`src/rtl/motor_pwm_pkg.sv`:
```
// rtl/motor_pwm_pkg.sv - shared types and pin-pair constants for the motor PWM driver
package motor_pwm_pkg;

   typedef enum logic [1:0] {
      IDLE  = 2'd0,
      DRIVE = 2'd1,
      DEAD  = 2'd2
   } ch_state_e;

   localparam logic [1:0] PAIR_STOP = 2'b00;
   localparam logic [1:0] PAIR_FWD  = 2'b01;
   localparam logic [1:0] PAIR_REV  = 2'b10;
   localparam logic [1:0] PAIR_BAD  = 2'b11;

   // An illegal pair is never driven; it behaves exactly like a stop request.
   function automatic logic [1:0] pair_clean(input logic [1:0] p);
      return (p == PAIR_BAD) ? PAIR_STOP : p;
   endfunction

endpackage

```
`src/rtl/motor_pwm_if.sv`:
```
// rtl/motor_pwm_if.sv - direction/duty inputs and bridge pin/status outputs
interface motor_pwm_if #(
   parameter int PWM_BITS = 8
);
   logic [7:0]          dir_in;
   logic [PWM_BITS-1:0] duty;
   logic                duty_valid;
   logic [7:0]          pwm_out;
   logic                busy;
   logic                fault;

   modport master (
      output dir_in, duty, duty_valid,
      input  pwm_out, busy, fault
   );

   modport slave (
      input  dir_in, duty, duty_valid,
      output pwm_out, busy, fault
   );
endinterface

```
`src/rtl/motor_channel.sv`:
```
// rtl/motor_channel.sv - one H-bridge channel: direction FSM, coast dead-time, pin gating
module motor_channel
   import motor_pwm_pkg::*;
#(
   parameter int DEADTIME = 16
) (
   input  logic       clk,
   input  logic       rst,
   input  logic [1:0] p,
   input  logic       pwm_on,
   output logic [1:0] pins,
   output logic       in_dead,
   output logic       bad
);
   localparam int DW = (DEADTIME > 1) ? $clog2(DEADTIME) : 1;

   ch_state_e     state_q, state_d;
   logic [1:0]    cur_q, cur_d;
   logic [1:0]    last_q, last_d;
   logic [1:0]    pins_q, pins_d;
   logic [DW-1:0] dcnt_q, dcnt_d;
   logic          bad_q, bad_d;
   logic [1:0]    pc;

   // Next-state logic; pins are gated from the current state so they lag it by one cycle.
   always_comb begin
      pc      = pair_clean(p);
      state_d = state_q;
      cur_d   = cur_q;
      last_d  = last_q;
      dcnt_d  = dcnt_q;
      bad_d   = (p == PAIR_BAD);
      pins_d  = (state_q == DRIVE) ? (cur_q & {2{pwm_on}}) : PAIR_STOP;
      case (state_q)
         IDLE: begin
            if (pc != PAIR_STOP) begin
               state_d = DRIVE;
               cur_d   = pc;
            end
         end
         DRIVE: begin
            if (pc != cur_q) begin
               state_d = DEAD;
               dcnt_d  = DW'(DEADTIME - 1);
               last_d  = cur_q;
            end
         end
         DEAD: begin
            // cur still holds last here, so resuming needs no reload.
            if (pc == last_q) begin
               state_d = DRIVE;
            end else if (dcnt_q == '0) begin
               if (pc == PAIR_STOP) begin
                  state_d = IDLE;
               end else begin
                  state_d = DRIVE;
                  cur_d   = pc;
               end
            end else begin
               dcnt_d = dcnt_q - DW'(1);
            end
         end
         default: state_d = IDLE;
      endcase
   end

   // Channel state registers with synchronous reset.
   always_ff @(posedge clk) begin
      if (rst) begin
         state_q <= IDLE;
         cur_q   <= PAIR_STOP;
         last_q  <= PAIR_STOP;
         pins_q  <= PAIR_STOP;
         dcnt_q  <= '0;
         bad_q   <= 1'b0;
      end else begin
         state_q <= state_d;
         cur_q   <= cur_d;
         last_q  <= last_d;
         pins_q  <= pins_d;
         dcnt_q  <= dcnt_d;
         bad_q   <= bad_d;
      end
   end

   assign pins    = pins_q;
   assign in_dead = (state_q == DEAD);
   assign bad     = bad_q;

endmodule

```
`src/rtl/motor_pwm_driver.sv`:
```
// rtl/motor_pwm_driver.sv - shared PWM timebase, duty registers and status for four bridge channels
module motor_pwm_driver
   import motor_pwm_pkg::*;
#(
   parameter int PWM_BITS = 8,
   parameter int PRESCALE = 4,
   parameter int DEADTIME = 16
) (
   input  logic       clk,
   input  logic       rst,
   motor_pwm_if.slave bus
);
   localparam int PW = (PRESCALE > 1) ? $clog2(PRESCALE) : 1;

   logic [PW-1:0]       pcnt_q, pcnt_d;
   logic [PWM_BITS-1:0] cnt_q, cnt_d;
   logic [PWM_BITS-1:0] shadow_q, shadow_d;
   logic [PWM_BITS-1:0] active_q, active_d;
   logic                busy_q, busy_d;
   logic                fault_q, fault_d;
   logic                tick, wrap, pwm_on;
   logic [7:0]          pins;
   logic [3:0]          dead_v, bad_v;

   assign pwm_on = (cnt_q < active_q);

   // Timebase and duty pipeline; active duty only changes at the period wrap.
   always_comb begin
      tick     = (pcnt_q == PW'(PRESCALE - 1));
      wrap     = tick && (cnt_q == '1);
      pcnt_d   = tick ? '0 : pcnt_q + PW'(1);
      cnt_d    = tick ? cnt_q + PWM_BITS'(1) : cnt_q;
      shadow_d = bus.duty_valid ? bus.duty : shadow_q;
      active_d = wrap ? shadow_q : active_q;
      busy_d   = |dead_v;
      fault_d  = fault_q | (|bad_v);
   end

   // Shared registers with synchronous reset; fault is sticky until reset.
   always_ff @(posedge clk) begin
      if (rst) begin
         pcnt_q   <= '0;
         cnt_q    <= '0;
         shadow_q <= '0;
         active_q <= '0;
         busy_q   <= 1'b0;
         fault_q  <= 1'b0;
      end else begin
         pcnt_q   <= pcnt_d;
         cnt_q    <= cnt_d;
         shadow_q <= shadow_d;
         active_q <= active_d;
         busy_q   <= busy_d;
         fault_q  <= fault_d;
      end
   end

   for (genvar m = 0; m < 4; m++) begin : g_ch
      motor_channel #(
         .DEADTIME(DEADTIME)
      ) u_ch (
         .clk    (clk),
         .rst    (rst),
         .p      (bus.dir_in[2*m+1:2*m]),
         .pwm_on (pwm_on),
         .pins   (pins[2*m+1:2*m]),
         .in_dead(dead_v[m]),
         .bad    (bad_v[m])
      );
   end

   assign bus.pwm_out = pins;
   assign bus.busy    = busy_q;
   assign bus.fault   = fault_q;

endmodule

```
`src/flat_wrapper.sv`:
```
// flat-port wrapper written by rule: the top's interface ports become plain ports
module motor_pwm_driver_flat import motor_pwm_pkg::*;
#(
   parameter int PWM_BITS = 8,
   parameter int PRESCALE = 4,
   parameter int DEADTIME = 16
)
  (clk, rst, bus_dir_in, bus_duty, bus_duty_valid, bus_pwm_out, bus_busy, bus_fault);
  motor_pwm_if #(.PWM_BITS(PWM_BITS)) bus_i ();
  input  logic clk;
  input  logic rst;
  input wire logic [$bits(bus_i.dir_in)-1:0] bus_dir_in;
  input wire logic [$bits(bus_i.duty)-1:0] bus_duty;
  input wire logic [$bits(bus_i.duty_valid)-1:0] bus_duty_valid;
  output wire logic [$bits(bus_i.pwm_out)-1:0] bus_pwm_out;
  output wire logic [$bits(bus_i.busy)-1:0] bus_busy;
  output wire logic [$bits(bus_i.fault)-1:0] bus_fault;
  assign bus_i.dir_in = bus_dir_in;
  assign bus_i.duty = bus_duty;
  assign bus_i.duty_valid = bus_duty_valid;
  assign bus_pwm_out = bus_i.pwm_out;
  assign bus_busy = bus_i.busy;
  assign bus_fault = bus_i.fault;
  motor_pwm_driver #(.PWM_BITS(PWM_BITS), .PRESCALE(PRESCALE), .DEADTIME(DEADTIME)) u_core (.clk(clk), .rst(rst), .bus(bus_i));
endmodule
```
`config.mk`:
```
export PLATFORM = ihp-sg13g2
export DESIGN_NAME = motor_pwm_driver_flat
export DESIGN_NICKNAME = d
export VERILOG_FILES = /design/src/rtl/motor_pwm_pkg.sv /design/src/rtl/motor_pwm_if.sv /design/src/rtl/motor_channel.sv /design/src/rtl/motor_pwm_driver.sv /design/src/flat_wrapper.sv
export SDC_FILE = /design/constraint.sdc
export NUM_CORES = 1
export LEC_CHECK = 0
export BUFFER_PORTS_ARGS = -buffer_cell sg13g2_buf_4
export CAP_MARGIN = 20
export CELL_PAD_IN_SITES_DETAIL_PLACEMENT = 0
export CELL_PAD_IN_SITES_GLOBAL_PLACEMENT = 1
export CORE_MARGIN = 25
export CORE_UTILIZATION = 30
export DETAILED_ROUTE_END_ITERATION = 10
export PLACE_DENSITY = 0.51
export SLEW_MARGIN = 20
export SYNTH_ARGS = -nofsm -noshare
export SYNTH_HDL_FRONTEND = slang
export SYNTH_HIERARCHICAL = 1
export SYNTH_SLANG_ARGS = --single-unit
```
`constraint.sdc`:
```
create_clock -name clk -period 2.8 [get_ports clk]
set_clock_uncertainty 0.1 [all_clocks]
set_input_delay 0.56 -clock clk [delete_from_list [all_inputs] [get_ports clk]]
set_output_delay 0.56 -clock clk [all_outputs]
set_load 0.005 [all_outputs]
```
==> reports/metrics.cfg, run 1 <==
[worst_setup_path]
crit_type = reg2reg
startpoint_type = flop
cp_data_arrival_time_ns = 1.56
path_cells = nand2b_1, o21ai_1, or4_1, nand3_1, a22oi_1, and4_1, and2_1
path_delay_family = simple AND/OR/NAND/NOR gates
critPathSlowestCell = a22oi_1
max_stage_delay_ns = 0.34
required_ns = 2.88
worstPathMaxFanout = 6
cp.buffers_inverters = 0
worstSetupEndpointType = flop

[timing]
report.final.slew_viol_count = 0
hold_ws_ns = 0.1764
hold_viol = 0
relSlewSlack_pct = 83.94
drv_fanout = 1
tightest_slew_ns = 0.4026
finalSetupTns_ns = 0
fin_ws_ns = 1.315
fmax_ghz = 0.6735
setup_violations = 0
finalCriticalPeriod_ns = 1.485
finalCritPeriodShare_pct = 53.03
rsz0062_at_grt = no

[floorplanning]
taps = 0
die_x_um = 210.3
dieArea_um2 = 44250
start_util_pct = 30.39
ioPinCount = 29
rows = 42
die_h_um = 210.3
core-area_um2 = 25380

[global_routing]
grt_max_degree = 17
grt_pass1_vias = 3370
grt_overflow = 0
antenna_found_initial = 0
grt_pass1_wl_mm = 20.67
grtUsageTotal_pct = 4.096

[placement]
dp_cells = 560
pre_cts_slack_ns = 1.036
gp_congestion = 0.4651
hpwl_mm = 9.754
io_buffers = 28

[drt]
drt-total-wl_mm = 12.69
route.detailed.drc = 0
routedWlPerCell_um = 22.00
drtAntennaViolNets = 0
vias_per_cell = 5.504
first_pass_iters = 4
vias = 3176
initialDrtViolationCount = 137

[finish]
syn_to_final_growth_pct = 20.89
stdcell_count = 577
fin_nets = 598
num_antenna_cells = 0
drive_above_1_share_pct = 9.359

[synthesis]
yosysTopAreaCellShare_pct = 50.82
synthTopCellsByArea = dfrbpq_1 51%, nor2b_1 3.6%, nand2b_1 3.4%, nor2_1 3.2%, a21oi_1 3.1%
synthTopCellsByCount = 80 x dfrbpq_1, 41 x inv_1, 34 x nor2_1
ys_seq_area_share_pct = 50.82
synth_area_um2 = 7713
ys_seq_elements = 80
avgSynthCellArea_um2 = 16.99
synth_ff_type = dfrbpq_1
yosys.cell_count.top_type = dfrbpq_1
synthCells = 454
synth_cell_types = 32
synth_top_area_cell = dfrbpq_1
yosysWarningCount = 8

[clocking]
clock_sinks = 80
cts_resized = 0
cts_buffers = 17
htree_levels = 4
hold_buffers = 0
cts_setup_buffers = 0
cts_tree = done
clockBufferDepth = 2
clk_latency_ns = 0.30
clk_pin_slew_worst_paths_ns = 0.03
clockRootBuffer = buf_8

[pwr]
ir_drop_uv = 3698
cellLeakagePower_nw = 1042
powerDensity_nw_per_um2 = 345.3

[run]
drv_cap = 0

[outcome]
status = complete, but fails checks
violations = max-fanout violations

[hold_path]
hp-class = reg2reg

## logic make-up (layout without fill, tap and decap cells)
logic type,after synthesis,in the layout,share of synthesized area (%)
AOI/OAI and AO/OA,84,84,11.52
xor gates and xnor gates,13,13,2.447
buffers and inverters,52,100,5.364
DFF,80,80,50.82
muxes,8,8,1.882
other,5,80,0.4705
and+or+nand+nor,212,212,27.50
## routing by layer
layer	wire [µm]	part of all wire, %	track usage (%)	vias up
Metal1	-	-	-	1797
Metal3	5225	41	6.369	14
Metal5	0	0	0	-
Metal4	144	1.1	0	0
Metal2	7323	58	10.45	1365
## sequential cells by signal (all words and copies together) (netlist names)
register                  cells
u_core/g_ch.u_ch/dcnt_q      16
u_core/active_q               8
u_core/cnt_q                  8
u_core/g_ch.u_ch/cur_q        8
u_core/g_ch.u_ch/last_q       8
u_core/g_ch.u_ch/pins         8
u_core/g_ch.u_ch/state_q      8
u_core/shadow_q               8
u_core/g_ch.u_ch/bad          4
u_core/pcnt_q                 2
u_core/bus.busy               1
u_core/bus.fault              1
## cells in the final DEF, fill, tap and decap left out, drive strengths merged, types with 9 or more instances in the layout
cell type and instances:
buf 59, nand3b 12, a22oi 14, nor3 10
nand2 15, a21o 16, o21ai 20, nor2b 31
nor4 10, tiehi 80, nor2 34, dfrbpq 80
and3 16, nand2b 29, and2 16, xor2 9
and4 12, nand3 13, inv 41, a21oi 26
## path summary, 6_finish.rpt
check / slack, ns / from / to / cells past startpoint
worst min register to register: 0.18 / u_core/g_ch[2].u_ch/bad / u_core/bus.fault / 2
worst max register to register: 1.32 / u_core/cnt_q[3] / u_core/g_ch[2].u_ch/pins[1] / 7
worst min-delay path: 0.18 / u_core/g_ch[2].u_ch/bad / u_core/bus.fault / 2
worst max-delay path: 1.32 / u_core/cnt_q[3] / u_core/g_ch[2].u_ch/pins[1] / 7
## final cells by class
cell class              count  area (µm²)
clock buffers              17       749.3
fillers                  1650       16050
inverters                  41       223.2
multi-input cells         317        3344
flip-flops and latches     80        3919
tie cells                  80       580.6
repair buffers             42       508.0
## worst min-delay path: cells and delay by family, from the launching register on
kind / cells / cell delay (ns)
flip-flops: 1 / 0.17
AO/OA/AOI/OAI: 1 / 0.05
buffers and inverters: 1 / 0.03
## power breakdown
group | switching (mW) | internal (mW)
registers | 0.0509 | 1.66
clock network | 0.367 | 0.854
logic | 0.146 | 0.141
total | 0.564 | 2.65
## per-stage QoR
step           total power [mW]  utilization, %  area [µm²]
2_1_floorplan             1.944               -        8257
3_3_place_gp              2.015           33.79        8575
3_5_place_dp              2.013           33.79        8575
4_1_cts                   3.261           36.74        9324
5_1_grt                   3.342           36.74        9324
6_report                  3.220           36.74        9324
No activity file was read; power rests on OpenSTA's default activity.
==> inputs of run 2 (changes only) <==
Settings changed: ABC_AREA from default to 1, PLACE_DENSITY 0.51 to 0.54.
Clock period 2.8 ns to 1.2 ns, I/O delays scaled along.
==> run 2 against run 1 <==
Net effect:
- the flow still finishes with violations (max-fanout violations)
- hold slack got worse by 0.16 ns
- largest power group unchanged
- worst setup slack got worse by 1.3 ns
- routed wire length rose by 8.8%
- first-iteration DRC count fell by 5.1%
- final cell count rose by 20%
- area after synthesis rose by 4.1%
- highest routed layer is now Metal5
==> reports/metrics.cfg, run 2 <==
[outcome]
status = complete, but fails checks
violations = max-fanout violations

[global_routing]
grt_overflow = 0  ; unchanged
grt_busiest_layer = Metal2
grt.metal4_usage_pct = 0  ; unchanged
grtUsagemetal2_pct = 10.67  ; +0.22 points
antenna_found_initial = 0  ; unchanged
grt_max_degree = 17  ; unchanged
grtUsageTotal_pct = 4.308  ; +0.21 points
use_metal3_pct = 6.950  ; +0.58 points
grt_pass1_vias = 3735  ; +11%
grt_pass1_wl_mm = 22.46  ; +8.7%

[synthesis]
ys_seq_area_share_pct = 48.79  ; -2.0 points
synth_top_area_cell = dfrbpq_1
synth_ff_type = dfrbpq_1
synthTopCellsByArea = dfrbpq_1 49%, nand2_2 7.7%, a21oi_1 6.0%, nor2_1 4.6%, nand2_1 4.4%
avgSynthCellArea_um2 = 14.68  ; -14%
synth_cell_types = 24  ; -25%
yosysWarningCount = 8  ; unchanged
ys_seq_elements = 80  ; unchanged
yosys.cell_count.top_type = dfrbpq_1
synthCells = 547  ; +20%
synthTopCellsByCount = 80 x dfrbpq_1, 64 x inv_1, 57 x nand2_2
synth_area_um2 = 8032  ; +4.1%
yosysTopAreaCellShare_pct = 48.79  ; -2.0 points

[clocking]
clk_pin_slew_worst_paths_ns = 0.03  ; about the same
cts_buffers = 17  ; unchanged
cts_tree = done
clock_sinks = 80  ; unchanged
htree_levels = 4  ; unchanged
clockBufferDepth = 2  ; unchanged
clockRootBuffer = buf_8
clk_latency_ns = 0.30  ; about the same

[placement]
place_area_um2 = 9110  ; +6.2%
gp_congestion = 0.4710  ; +1.3%
hpwl_mm = 10.90  ; +12%
dp_cells = 663  ; +18%
pre_cts_slack_ns = 0.01736  ; -1.019 ns
io_buffers = 28  ; unchanged

[finish]
fin_nets = 715  ; +20%
largest_register_ffs = 16  ; unchanged
syn_to_final_growth_pct = 26.79
stdcell_count = 694  ; +20%
seq_area_um2 = 3928  ; +0.23%
filler_cell_count = 1686  ; +2.2%
layout_common_cells = 80 x tiehi, 75 x dfrbpq_1, 58 x inv_1, 58 x nand2_2, 53 x a21oi_1
num_antenna_cells = 0  ; unchanged
utilization_pct = 39.42  ; +2.7 points
design_area_um2 = 10180  ; +9.2%
mostFrequentLayoutCell = tiehi
top_register = u_core/g_ch.u_ch/dcnt_q
drive_above_1_share_pct = 27.52  ; +18 points
multi_input_area_um2 = 3525  ; +5.4%

[pwr]
finalPower_mw = 7.971  ; +150%
ir_drop_uv = 9170  ; +150%
powerDensity_nw_per_um2 = 782.7  ; +130%
cellLeakagePower_nw = 1022  ; -1.9%

[hold_path]
holdPathStages = 3  ; +1
hp-class = in2reg

[worst_setup_path]
crit_type = reg2reg
cp_data_arrival_time_ns = 1.23  ; -0.33 ns
required_ns = 1.28  ; -1.60 ns
worstSetupEndpointType = flop
startpoint_type = flop
reg2regPathDepth = 9  ; +2
worstPathMaxFanout = 4  ; -2

[floorplanning]
ioPinCount = 29  ; unchanged
die_x_um = 213.6  ; +1.6%
die_h_um = 213.6  ; +1.6%
start_util_pct = 31.09  ; +0.70 points
dieArea_um2 = 45640  ; +3.1%
taps = 0  ; unchanged
core-area_um2 = 25830  ; +1.8%
rows = 42  ; unchanged

[timing]
setup_violations = 0  ; unchanged
relSlewSlack_pct = 91.14  ; +7.2 points
rsz0062_at_grt = yes
fin_ws_ns = 0.04791  ; -1.267 ns
finalCritPeriodShare_pct = 96.01  ; +43 points
hold_viol = 0  ; unchanged
drv_fanout = 1  ; unchanged
finalCriticalPeriod_ns = 1.152  ; -0.3327 ns
report.final.slew_viol_count = 0  ; unchanged
fmax_ghz = 0.8680  ; +29%
tightest_slew_ns = 0.2221  ; -0.1806 ns
finalSetupTns_ns = 0  ; unchanged
hold_ws_ns = 0.01794  ; -0.1585 ns

[drt]
drt-total-wl_mm = 13.81  ; +8.8%
routedWlPerCell_um = 19.90  ; -9.5%
vias = 3591  ; +13%
first_pass_iters = 4  ; unchanged
route.detailed.drc = 0  ; unchanged
initialDrtViolationCount = 130  ; -5.1%
vias_per_cell = 5.174  ; -6.0%
drtAntennaViolNets = 0  ; unchanged

[run]
drv_cap = 0  ; unchanged

run 2: cell types whose count changed after synthesis, sizes merged, moves of 23 or more:
cell / before / now
a21oi: 26 / 57
nand2: 15 / 106
nand2b: 29 / 6
inv: 41 / 84
nor2: 34 / 57
nor3: 10 / 54
run 2: power breakdown:
part	switching, mW	internal [mW]
logic	0.604	0.401
registers	0.138	3.96
clock network	0.870	1.99
run 2: area by class of cell:
cell class                      instances  area share, %
Clock buffer                           17          7.358
Inverter                               84          5.523
Multi-Input combinational cell        368          34.62
Sequential cell                        80          38.57
Timing Repair Buffer                   65          8.231
Tie cell                               80          5.701
run 2: path summary, 6_finish.rpt:
kind	start	endpoint	slack (ns)
max	u_core/cnt_q[3]	u_core/active_q[7]	0.05
min	bus_duty[4]	u_core/shadow_q[4]	0.02
max reg2reg	u_core/cnt_q[3]	u_core/active_q[7]	0.05
min reg2reg	u_core/pcnt_q[0]	u_core/pcnt_q[0]	0.18
run 2: repair_timing:
item,CTS,global route
endpoints found under the hold margin,7,1
hold buffers,7,1
resized for setup,0,33
setup buffers,0,6
setup endpoints to repair,0,17
run 2: per-layer routing:
metal	up-vias	wire [µm]	part of all wire [%]
Metal1	2042	-	-
Metal2	1527	7760	56
Metal3	18	5968	43
Metal4	4	70	0.51
Metal5	-	11	0.080
run 2: worst max-delay path, cell delays in order (launching register included):
cell	delay, ns
dfrbpq_2	0.21
buf_8	0.09
inv_8	0.02
nor4_2	0.16
nand2_2	0.11
inv_4	0.05
nand2_2	0.08
buf_8	0.11
nor2_2	0.07
nor3_2	0.04
run 2: kinds of logic (layout without fill, tap and decap cells):
family | count (synthesis) | after routing | share of synthesized area [%]
other | 5 | 80 | 0.4518
XOR/XNOR | 1 | 1 | 0.1807
AO/OA/AOI/OAI | 85 | 85 | 9.916
AND/OR/NAND/NOR | 282 | 282 | 32.98
flip-flops | 80 | 80 | 48.79
buffers and inverters | 94 | 166 | 7.680
==> inputs of run 3 (changes only) <==
Settings changed: CORE_ASPECT_RATIO from default to 0.7.
==> run 3 against run 2 <==
Net effect:
- the flow still finishes with violations (max-fanout violations)
- first-iteration DRC count is 37% lower
- routed wire length decreased by 1.4%
- die area grew 0.57%
- final cell count grew 0.72%
- hold slack better by 0.0014 ns
- combinational power barely moved
- critical path depth shrank 4
- non-clock buffer count up 5
- maximum frequency increased by 2.2%
- power grew 0.33%
- global-route usage fell by 0.12 points
==> reports/metrics.cfg, run 3 (same netlist as run 2, synthesis figures left out) <==
[placement]
io_buffers = 28  ; unchanged
gp_congestion = 0.4718  ; +0.17%
hpwl_mm = 10.69  ; -1.9%
dp_cells = 666  ; +0.45%

[finish]
syn_to_final_growth_pct = 27.31
num_antenna_cells = 0  ; unchanged
stdcell_count = 699  ; +0.72%
top_register = u_core/g_ch.u_ch/dcnt_q
drive_above_1_share_pct = 25.46  ; -2.1 points
utilization_pct = 39.66  ; +0.24 points
mostFrequentLayoutCell = tiehi
largest_register_ffs = 16  ; unchanged
layout_common_cells = 80 x tiehi, 79 x dfrbpq_1, 64 x inv_1, 64 x nand2_2, 53 x a21oi_1
fin_nets = 720  ; +0.70%
filler_cell_count = 1675  ; -0.65%

[floorplanning]
rows = 35  ; -17%
start_util_pct = 31.15  ; +0.061 points
die_h_um = 186.9  ; -13%
ioPinCount = 29  ; unchanged
die_x_um = 245.6  ; +15%
dieArea_um2 = 45900  ; +0.57%
taps = 0  ; unchanged
core-area_um2 = 25780  ; -0.20%

[pwr]
power_frac_seq_pct = 51.3  ; -0.2 points
p_switching_mw = 1.620  ; +0.51%
powerDensity_nw_per_um2 = 782.0  ; about the same
p_clk_share_pct = 35.9  ; about the same
combPwrFrac_pct = 12.9  ; +0.3 points
ir_drop_uv = 7942  ; -13%
swShare_pct = 20.26  ; +0.037 points
cellLeakagePower_nw = 1022  ; about the same
intPower_mw = 6.376  ; +0.28%

[timing]
setup_violations = 0  ; unchanged
hold_ws_ns = 0.01936  ; +0.001420 ns
drv_fanout = 1  ; unchanged
finalCriticalPeriod_ns = 1.127  ; -0.02473 ns
relSlewSlack_pct = 93.15  ; +2.0 points
fmax_ghz = 0.8870  ; +2.2%
report.final.slew_viol_count = 0  ; unchanged
tightest_slew_ns = 0.1717  ; -0.05039 ns
finalCritPeriodShare_pct = 93.95  ; -2.1 points
rsz0062_at_grt = yes
hold_viol = 0  ; unchanged

[global_routing]
grt_pass1_wl_mm = 22.54  ; +0.32%
antenna_found_initial = 0  ; unchanged
grt_overflow = 0  ; unchanged
grt_pass1_vias = 3875  ; +3.7%
grt_max_degree = 17  ; unchanged
grtUsageTotal_pct = 4.193  ; -0.12 points

[worst_setup_path]
crit_type = in2reg
worstSetupEndpointType = flop
regToRegEndpoint = u_core/active_q[3]
r2r_slack_ns = 0.10  ; +0.05 ns
reg2regPathDepth = 8  ; -1
cp_data_arrival_time_ns = 1.21  ; -0.02 ns
required_ns = 1.28  ; about the same
crit_cells = 5  ; -4
path_cells = buf_4, inv_4, dlygate4sd3_1, nor3_1, dlygate4sd3_1
path_delay_family = buffers and inverters
max_stage_delay_ns = 0.38  ; +0.17 ns
startpoint_type = input pin
crit_start = bus_dir_in[4]
critPathSlowestCell = dlygate4sd3_1
cp.buffers_inverters = 4  ; unchanged
r2r_start = u_core/cnt_q[1]
crit_top_cell = dlygate4sd3_1
cp-endpoint = u_core/g_ch[2].u_ch/bad
worstPathMaxFanout = 4  ; unchanged

[drt]
first_pass_iters = 4  ; unchanged
drtAntennaViolNets = 0  ; unchanged
vias_per_cell = 5.149  ; -0.49%
routedWlPerCell_um = 19.48  ; -2.1%
initialDrtViolationCount = 82  ; -37%
drt-total-wl_mm = 13.61  ; -1.4%
route.detailed.drc = 0  ; unchanged
vias = 3599  ; +0.22%

[hold_path]
hp-class = in2reg

[clocking]
clk_latency_ns = 0.30  ; about the same
clockRootBuffer = buf_8
clock_sinks = 80  ; unchanged
htree_levels = 4  ; unchanged
clockBufferDepth = 2  ; unchanged
clk_pin_slew_worst_paths_ns = 0.03  ; about the same
cts_tree = done
cts_buffers = 17  ; unchanged

[outcome]
status = complete, but fails checks
violations = max-fanout violations

[run]
drv_cap = 0  ; unchanged

==> run 3: power by group through the flow <==
stage / logic (mW) / registers [mW] / clock network (mW)
final: 1.03 / 4.10 / 2.87
after global routing: 1.18 / 4.13 / 3.04
after CTS: 1.02 / 4.10 / 2.95
after detailed placement: 0.988 / 4.13 / 0
after global placement: 0.989 / 4.13 / 0
after floorplan: 0.753 / 4.10 / 0
==> run 3: cell type report <==
class                           count  area, µm²  area share (%)
Inverter                           84      544.3           5.323
Sequential cell                    80       3921           38.34
Multi-Input combinational cell    368       3518           34.40
Timing Repair Buffer               70      912.6           8.925
Tie cell                           80      580.6           5.678
Clock buffer                       17      749.3           7.328
==> run 3: timing repair <==
action	in CTS	in global routing
hold buffers	12	1
gates resized for setup	0	18
setup buffers	0	3
endpoints found under the hold margin	9	1
setup endpoints to repair	0	26
==> run 3: per-stage QoR <==
step / power (mW) / instance area, µm² / setup TNS, ns / setup slack (ns)
3_5_place_dp: 5.120 / 9155 / 0 / 0.01993
4_1_cts: 8.068 / 10100 / 0 / 0.007650
5_1_grt: 8.346 / 10230 / -0.3090 / -0.05425
3_3_place_gp: 5.120 / 9155 / 0 / 0.01923
6_report: 7.997 / 10230 / 0 / 0.07264
2_1_floorplan: 4.850 / 8577 / 0 / 0.1977
==> run 3: how the worst min path moves through the flow <==
stage	startpoint	to	slack, ns	cells after the start
6_report	bus_duty[6]	u_core/shadow_q[6]	0.02	3
3_5_place_dp	u_core/pcnt_q[0]	u_core/pcnt_q[0]	0.17	1
5_1_grt	bus_duty[6]	u_core/shadow_q[6]	0.002	3
3_3_place_gp	u_core/pcnt_q[0]	u_core/pcnt_q[0]	0.17	1
4_1_cts	bus_dir_in[1]	u_core/g_ch[0].u_ch/bad	0.001	3
2_1_floorplan	u_core/pcnt_q[0]	u_core/pcnt_q[0]	0.16	1
==> run 3: per-layer routing <==
layer	wire [µm]	global-route usage (%)	up-vias	part of all wire, %
Metal4	129	0	0	0.95
Metal5	0	0	-	0
Metal2	6531	8.986	1529	48
Metal3	6952	7.881	16	51
Metal1	-	-	2054	-
==> run 3: tightest hold or removal path: cells and delay by family <==
family / cells / cell delay [ns]
buf+inv: 2 / 0.09
compound gates: 1 / 0.05
